--- config.mk ---
export PLATFORM = asap7
export DESIGN_NAME = axi_burst_split_master
export DESIGN_NICKNAME = d
export VERILOG_FILES = /design/src/rtl/abm_pkg.sv /design/src/rtl/abm_burst_len_calc.sv /design/src/rtl/axi_burst_split_master.sv
export SDC_FILE = /design/constraint.sdc
export NUM_CORES = 1
export LEC_CHECK = 0
export ABC_AREA = 1
export ABC_CLOCK_PERIOD_IN_PS = 1930
export BUFFER_PORTS_ARGS = -buffer_cell BUFx2_ASAP7_75t_R
export CAP_MARGIN = 20
export CORE_ASPECT_RATIO = 1.2
export CORE_MARGIN = 2.5
export CORE_UTILIZATION = 32
export CORNER = TC
export DETAILED_ROUTE_END_ITERATION = 12
export PLACE_DENSITY = 0.71
export SLEW_MARGIN = 20
export SYNTH_ARGS = -nofsm -noshare
export SYNTH_HDL_FRONTEND = slang
export SYNTH_HIERARCHICAL = 1
export SYNTH_MINIMUM_KEEP_SIZE = 0
export SYNTH_SLANG_ARGS = --single-unit
export TNS_END_PERCENT = 100
--- constraint.sdc ---
# times in ps, capacitances in fF
create_clock -name clk -period 1930 [get_ports clk]
set_input_delay 193 -clock clk [delete_from_list [all_inputs] [get_ports clk]]
set_output_delay 193 -clock clk [all_outputs]
set_load 1 [all_outputs]
--- src/rtl/abm_pkg.sv ---
// Shared types and AXI constants for the burst-splitting AXI4 master.
package abm_pkg;

    typedef enum logic [2:0] {
        S_IDLE  = 3'd0,
        S_ADDR  = 3'd1,
        S_WDATA = 3'd2,
        S_BRESP = 3'd3,
        S_RDATA = 3'd4,
        S_DONE  = 3'd5
    } abm_state_e;

    localparam logic [1:0]  BURST_INCR  = 2'b01;
    localparam logic [1:0]  RESP_OKAY   = 2'b00;
    localparam logic [1:0]  RESP_EXOKAY = 2'b01;
    localparam logic [1:0]  RESP_SLVERR = 2'b10;
    localparam logic [1:0]  RESP_DECERR = 2'b11;
    localparam logic [12:0] PAGE_BYTES  = 13'd4096;
    localparam logic [3:0]  AXI_CACHE   = 4'b0011;

    function automatic logic [1:0] resp_max(input logic [1:0] a, input logic [1:0] b);
        return (a > b) ? a : b;
    endfunction

endpackage

--- src/rtl/abm_burst_len_calc.sv ---
// Combinational burst sizing: min(remaining, MAX_BURST, beats left in the 4 KB page).
module abm_burst_len_calc
    import abm_pkg::*;
#(
    parameter int TOTAL_W   = 16,
    parameter int MAX_BURST = 16,
    parameter int SIZE_LOG2 = 3
) (
    input  logic [11:0]      i_page_off,
    input  logic [TOTAL_W:0] i_remaining,
    output logic [8:0]       o_burst
);

    localparam int              RW      = TOTAL_W + 1;
    localparam logic [RW-1:0]   MAX_REM = RW'(MAX_BURST);
    localparam logic [8:0]      MAX_B9  = 9'(MAX_BURST);

    logic [12:0] w_to_4k;
    logic [8:0]  w_cap;

    // Clip the remaining count to MAX_BURST, then to the page boundary.
    always_comb begin
        w_to_4k = (PAGE_BYTES - {1'b0, i_page_off}) >> SIZE_LOG2;
        if (i_remaining >= MAX_REM) begin
            w_cap = MAX_B9;
        end else begin
            w_cap = i_remaining[8:0];
        end
        if ({4'b0000, w_cap} <= w_to_4k) begin
            o_burst = w_cap;
        end else begin
            o_burst = w_to_4k[8:0];
        end
    end

endmodule

--- src/rtl/axi_burst_split_master.sv ---
// AXI4 master that splits a user read/write command into INCR bursts, one outstanding at a time.
module axi_burst_split_master
    import abm_pkg::*;
#(
    parameter int ADDR_W    = 32,
    parameter int DATA_W    = 64,
    parameter int MAX_BURST = 16,
    parameter int TOTAL_W   = 16
) (
    input  logic                clk,
    input  logic                resetn,
    input  logic                cmd_valid,
    output logic                cmd_ready,
    input  logic                cmd_op,
    input  logic [ADDR_W-1:0]   cmd_addr,
    input  logic [TOTAL_W-1:0]  cmd_beats,
    input  logic                wdata_valid,
    output logic                wdata_ready,
    input  logic [DATA_W-1:0]   wdata_data,
    input  logic [DATA_W/8-1:0] wdata_strb,
    output logic                rdata_valid,
    input  logic                rdata_ready,
    output logic [DATA_W-1:0]   rdata_data,
    output logic                rdata_last,
    output logic                busy,
    output logic                done,
    output logic [1:0]          done_resp,
    output logic [ADDR_W-1:0]   m_axi_awaddr,
    output logic [7:0]          m_axi_awlen,
    output logic [2:0]          m_axi_awsize,
    output logic [1:0]          m_axi_awburst,
    output logic                m_axi_awvalid,
    input  logic                m_axi_awready,
    output logic [2:0]          m_axi_awprot,
    output logic [3:0]          m_axi_awcache,
    output logic                m_axi_awlock,
    output logic [3:0]          m_axi_awqos,
    output logic [3:0]          m_axi_awregion,
    output logic [DATA_W-1:0]   m_axi_wdata,
    output logic [DATA_W/8-1:0] m_axi_wstrb,
    output logic                m_axi_wvalid,
    input  logic                m_axi_wready,
    output logic                m_axi_wlast,
    input  logic [1:0]          m_axi_bresp,
    input  logic                m_axi_bvalid,
    output logic                m_axi_bready,
    output logic [ADDR_W-1:0]   m_axi_araddr,
    output logic [7:0]          m_axi_arlen,
    output logic [2:0]          m_axi_arsize,
    output logic [1:0]          m_axi_arburst,
    output logic                m_axi_arvalid,
    input  logic                m_axi_arready,
    output logic [2:0]          m_axi_arprot,
    output logic [3:0]          m_axi_arcache,
    output logic                m_axi_arlock,
    output logic [3:0]          m_axi_arqos,
    output logic [3:0]          m_axi_arregion,
    input  logic [DATA_W-1:0]   m_axi_rdata,
    input  logic [1:0]          m_axi_rresp,
    input  logic                m_axi_rvalid,
    output logic                m_axi_rready,
    input  logic                m_axi_rlast
);

    localparam int                SIZE_LOG2  = $clog2(DATA_W / 8);
    localparam int                RW         = TOTAL_W + 1;
    localparam logic [ADDR_W-1:0] ALIGN_MASK = {ADDR_W{1'b1}} << SIZE_LOG2;

    abm_state_e        r_state;
    abm_state_e        w_next;
    logic              r_alive;
    logic              r_op;
    logic [ADDR_W-1:0] r_addr;
    logic [RW-1:0]     r_remain;
    logic [7:0]        r_beat;
    logic [1:0]        r_resp;

    logic [8:0] w_burst;
    logic [7:0] w_len;
    logic       w_accept, w_addr_hs, w_w_hs, w_b_hs, w_r_hs;
    logic       w_beat_last, w_last_burst, w_burst_end;

    abm_burst_len_calc #(
        .TOTAL_W  (TOTAL_W),
        .MAX_BURST(MAX_BURST),
        .SIZE_LOG2(SIZE_LOG2)
    ) u_len (
        .i_page_off (r_addr[11:0]),
        .i_remaining(r_remain),
        .o_burst    (w_burst)
    );

    // A 256-beat burst wraps [7:0] to zero, so subtracting in 8 bits still yields 255.
    assign w_len        = w_burst[7:0] - 8'd1;
    assign w_beat_last  = (r_beat == w_len);
    assign w_last_burst = (r_remain == RW'(w_burst));
    assign w_accept     = cmd_valid && cmd_ready;
    assign w_addr_hs    = (r_state == S_ADDR) && (r_op ? m_axi_arready : m_axi_awready);
    assign w_w_hs       = (r_state == S_WDATA) && wdata_valid && m_axi_wready;
    assign w_b_hs       = (r_state == S_BRESP) && m_axi_bvalid;
    assign w_r_hs       = (r_state == S_RDATA) && m_axi_rvalid && rdata_ready;
    assign w_burst_end  = w_b_hs || (w_r_hs && w_beat_last);

    // State register.
    always_ff @(posedge clk or negedge resetn) begin
        if (!resetn) begin
            r_state <= S_IDLE;
        end else begin
            r_state <= w_next;
        end
    end

    // Next-state logic; the internal beat count, not m_axi_rlast, ends a read burst.
    always_comb begin
        w_next = r_state;
        case (r_state)
            S_IDLE:  if (w_accept) w_next = S_ADDR; else w_next = S_IDLE;
            S_ADDR:  if (w_addr_hs) w_next = r_op ? S_RDATA : S_WDATA; else w_next = S_ADDR;
            S_WDATA: if (w_w_hs && w_beat_last) w_next = S_BRESP; else w_next = S_WDATA;
            S_BRESP: if (w_b_hs) w_next = w_last_burst ? S_DONE : S_ADDR; else w_next = S_BRESP;
            S_RDATA: if (w_burst_end) w_next = w_last_burst ? S_DONE : S_ADDR; else w_next = S_RDATA;
            S_DONE:  w_next = S_IDLE;
            default: w_next = S_IDLE;
        endcase
    end

    // Command context, per-burst beat counter and worst-response accumulator.
    always_ff @(posedge clk or negedge resetn) begin
        if (!resetn) begin
            r_alive  <= 1'b0;
            r_op     <= 1'b0;
            r_addr   <= '0;
            r_remain <= '0;
            r_beat   <= 8'd0;
            r_resp   <= RESP_OKAY;
        end else begin
            r_alive <= 1'b1;
            if (w_accept) begin
                r_op     <= cmd_op;
                r_addr   <= cmd_addr & ALIGN_MASK;
                r_remain <= {1'b0, cmd_beats} + RW'(1);
                r_beat   <= 8'd0;
                r_resp   <= RESP_OKAY;
            end else begin
                if (w_w_hs || w_r_hs) begin
                    r_beat <= w_beat_last ? 8'd0 : r_beat + 8'd1;
                end
                if (w_b_hs || w_r_hs) begin
                    r_resp <= resp_max(r_resp, w_b_hs ? m_axi_bresp : m_axi_rresp);
                end
                if (w_burst_end) begin
                    r_addr   <= r_addr + (ADDR_W'(w_burst) << SIZE_LOG2);
                    r_remain <= r_remain - RW'(w_burst);
                end
            end
        end
    end

    assign cmd_ready = r_alive && (r_state == S_IDLE);
    assign busy      = (r_state != S_IDLE);
    assign done      = (r_state == S_DONE);
    assign done_resp = r_resp;

    assign m_axi_awaddr   = r_addr;
    assign m_axi_awlen    = w_len;
    assign m_axi_awsize   = 3'(SIZE_LOG2);
    assign m_axi_awburst  = BURST_INCR;
    assign m_axi_awvalid  = (r_state == S_ADDR) && !r_op;
    assign m_axi_awprot   = 3'b000;
    assign m_axi_awcache  = AXI_CACHE;
    assign m_axi_awlock   = 1'b0;
    assign m_axi_awqos    = 4'b0000;
    assign m_axi_awregion = 4'b0000;

    assign m_axi_araddr   = r_addr;
    assign m_axi_arlen    = w_len;
    assign m_axi_arsize   = 3'(SIZE_LOG2);
    assign m_axi_arburst  = BURST_INCR;
    assign m_axi_arvalid  = (r_state == S_ADDR) && r_op;
    assign m_axi_arprot   = 3'b000;
    assign m_axi_arcache  = AXI_CACHE;
    assign m_axi_arlock   = 1'b0;
    assign m_axi_arqos    = 4'b0000;
    assign m_axi_arregion = 4'b0000;

    assign m_axi_wdata  = wdata_data;
    assign m_axi_wstrb  = wdata_strb;
    assign m_axi_wvalid = (r_state == S_WDATA) && wdata_valid;
    assign wdata_ready  = (r_state == S_WDATA) && m_axi_wready;
    assign m_axi_wlast  = (r_state == S_WDATA) && w_beat_last;
    assign m_axi_bready = (r_state == S_BRESP);

    assign m_axi_rready = (r_state == S_RDATA) && rdata_ready;
    assign rdata_valid  = (r_state == S_RDATA) && m_axi_rvalid;
    assign rdata_data   = m_axi_rdata;
    assign rdata_last   = (r_state == S_RDATA) && m_axi_rlast && w_last_burst;

endmodule

==> results.cfg <==
[yosys]
async_flop_share = 1.000
synthCells = 1143
yosysSeqAreaShare = 0.1880
synth_most_common_cell = BUFx2
synth_area_per_cell_um2 = 0.1076
netlist_area_um2 = 123.0
synthTopCellsByArea = DFFASRHQNx1 19%, BUFx2 14%, NAND2x1 12%
synth_top_area_frac = 0.1880
ys_seq_elements = 61
ys.flop_type = DFFASRHQNx1
yosys_warnings = 33
synthTopCellsByCount = 242 x BUFx2, 166 x NAND2x1, 143 x INVx1
synth_top_area_cell = DFFASRHQNx1
synth.distinct_cells = 38

[global_route]
grt_pass1_vias = 8074
grt_max_degree = 62
grt-ovfl-total = 0
grt_pass1_wl_um = 4433
grt_usage = 0.05734

[setup_path]
path_class = register to output pin
cp_max_fo = 12
critPathCaptureType = output pin
crit_path_start_kind = register
worstPathArrival_ps = 694
required_ps = 1737

[sta]
relSlewSlack = 0.2940
setup_violations = 0
finalHoldViolCount = 0
rsz0062_at_grt = no
clock.fmax_mhz = 1128
post-route-min-period_ps = 886.5
finClkSkew_ps = 5.522
tightestPinTransition_ps = 225.9
slew_viol_final = 0
holdWs_ps = 61.59
period_share = 0.4593
tns_ps = 0

[die]
die_area_um2 = 606.2
die_w_um = 22.90
io-pin-count = 472
rows = 78
design.core.area_um2 = 375.3
die_y_um = 26.48
initial_core_util = 0.3277

[cells_and_area]
final_cell_area_um2 = 126.4
area_growth_pct = 2.726
nFillCells = 1826
drive_above_1_share = 0.2737
multi_input_area_um2 = 73.06
seq_area_um2 = 23.12
antennaDiodeCount = 0
nets = 1371

[pwr]
irDropWorstVdd_mv = 0.5677
p_total_mw = 0.3355
p_per_area_nw_per_um2 = 2656
p_leak_nw = 95.99

[routing]
routed_wl_um = 2955
route.detailed.drc = 0
dr.first_iter.drc_count = 116
antenna_left = 0
vias = 8608
dr.pass1.iters = 4
wl_m2_um = 963
wire_per_inst_um = 2.223
wl_m4_um = 416
via_per_inst = 6.477
wl_m3_um = 1342

[clock_tree]
cts-hold-fix-buffers = 0
clockRootBuffer = BUFx4
cts_resized = 0
htreeDepth = 3
clock_path_buffers = 2
clock-sinks = 61
clkSlewWorstSetupHoldPaths_ps = 22
numCtsBuffers = 9
tritoncts = built
clock_latency_ps = 64
postCtsSetupBuffers = 0

[place]
gp_congestion = 0.5322
placed_area_um2 = 123.9
place_hpwl_um = 2466
portBuffers = 148

[min_path]
hp-class = register to register

[flow_run]
max_cap_violations = 0

[outcome]
status = completed
## logic make-up (layout without fill, tap and decap cells)
group | Yosys count | after routing | synth area share
XOR/XNOR | 63 | 63 | 0.08262
buffers and inverters | 406 | 319 | 0.2169
AO/OA/AOI/OAI | 216 | 216 | 0.1978
flip-flops | 61 | 61 | 0.1880
adder cells (fa/ha/maj) | 3 | 3 | 0.004386
other | 3 | 120 | 0.001067
AND/OR/NAND/NOR | 391 | 391 | 0.3092
## stage by stage
step	utilization	cells	setup slack (ps)
2_1_floorplan	-	1260	1189
3_3_place_gp	0.3300	1312	1118
3_5_place_dp	0.3300	1312	1109
4_1_cts	0.3350	1327	1043
5_1_grt	0.3367	1329	1010
6_report	0.3367	1329	1043
## area by class of cell
class                           instances  area share
Clock inverter                          2    0.001154
Inverter                              149     0.05262
Multi-Input combinational cell        673      0.5782
Tap cell                              156     0.03600
Timing Repair Buffer                  155     0.09393
Clock buffer                           13     0.01350
Tie cell                              120     0.04154
Sequential cell                        61      0.1830
## cells in the final DEF (no fill, tap or decap), drive strengths merged
cell	Yosys	layout
OR2	4	4
FA	2	2
OAI21	99	99
NAND3	23	23
DFFASRHQN	61	61
AO22	7	7
XOR2	49	49
TIELO	2	48
AOI22	3	3
OR3	11	11
XNOR2	14	14
OR4	3	3
NOR2	99	99
BUF	257	168
AO21	25	25
INV	149	151
TIEHI	1	72
MAJ	1	1
NAND2	178	178
OA21	30	30
AOI21	48	48
AO221	4	4
NOR3	7	7
AND2	26	26
AND3	40	40
## power by group
part	total [mW]	switching, mW	internal [mW]
Sequential	0.0725	0.0178	0.0547
Combinational	0.231	0.129	0.102
Clock	0.0317	0.0148	0.0170
Total	0.336	0.162	0.173
## critical path, stage by stage (launching register included)
cell and delay [ps]:
DFFASRHQNx1 74, INVx1 52, NOR2x2 29, NAND3x2 31
XOR2x2 40, XOR2x1 29, NAND2x1 19, NOR2x2 16
AOI21x1 32, NAND3x1 22, NAND2x2 44, NOR2x2 37
NAND2x2 32, NOR2x1 23, INVx1 25, AOI21x1 15
AOI21x1 22, INVx1 14, NOR2x1 16, AND3x1 26
BUFx2 21
## flip-flops by register name (all words and copies together), names as in the netlist
signal and count:
r_remain 17, r_beat 8, r_state 3, m_axi_araddr 29, r_op 1, done_resp 2
r_alive 1
## layer usage
metal  track usage  up-vias
M3          0.1111      472
M1               -     3263
M6        0.006609        2
M2          0.1072     4505
M5         0.02372       66
M7               0        -
M4         0.03570      300
## worst paths after layout
check | startpoint | endpoint | slack [ps] | depth (start not counted)
min in group asynchronous | resetn | m_axi_araddr[30] | 165 | 2
hold / removal | m_axi_araddr[6] | m_axi_araddr[6] | 62 | 1
setup / recovery | m_axi_araddr[4] | m_axi_wlast | 1043 | 20
max in group asynchronous | resetn | m_axi_araddr[6] | 1704 | 2
hold reg to reg | m_axi_araddr[6] | m_axi_araddr[6] | 62 | 1
setup reg to reg | m_axi_araddr[4] | m_axi_araddr[5] | 1141 | 24
No activity file was read; power rests on OpenSTA's default activity.
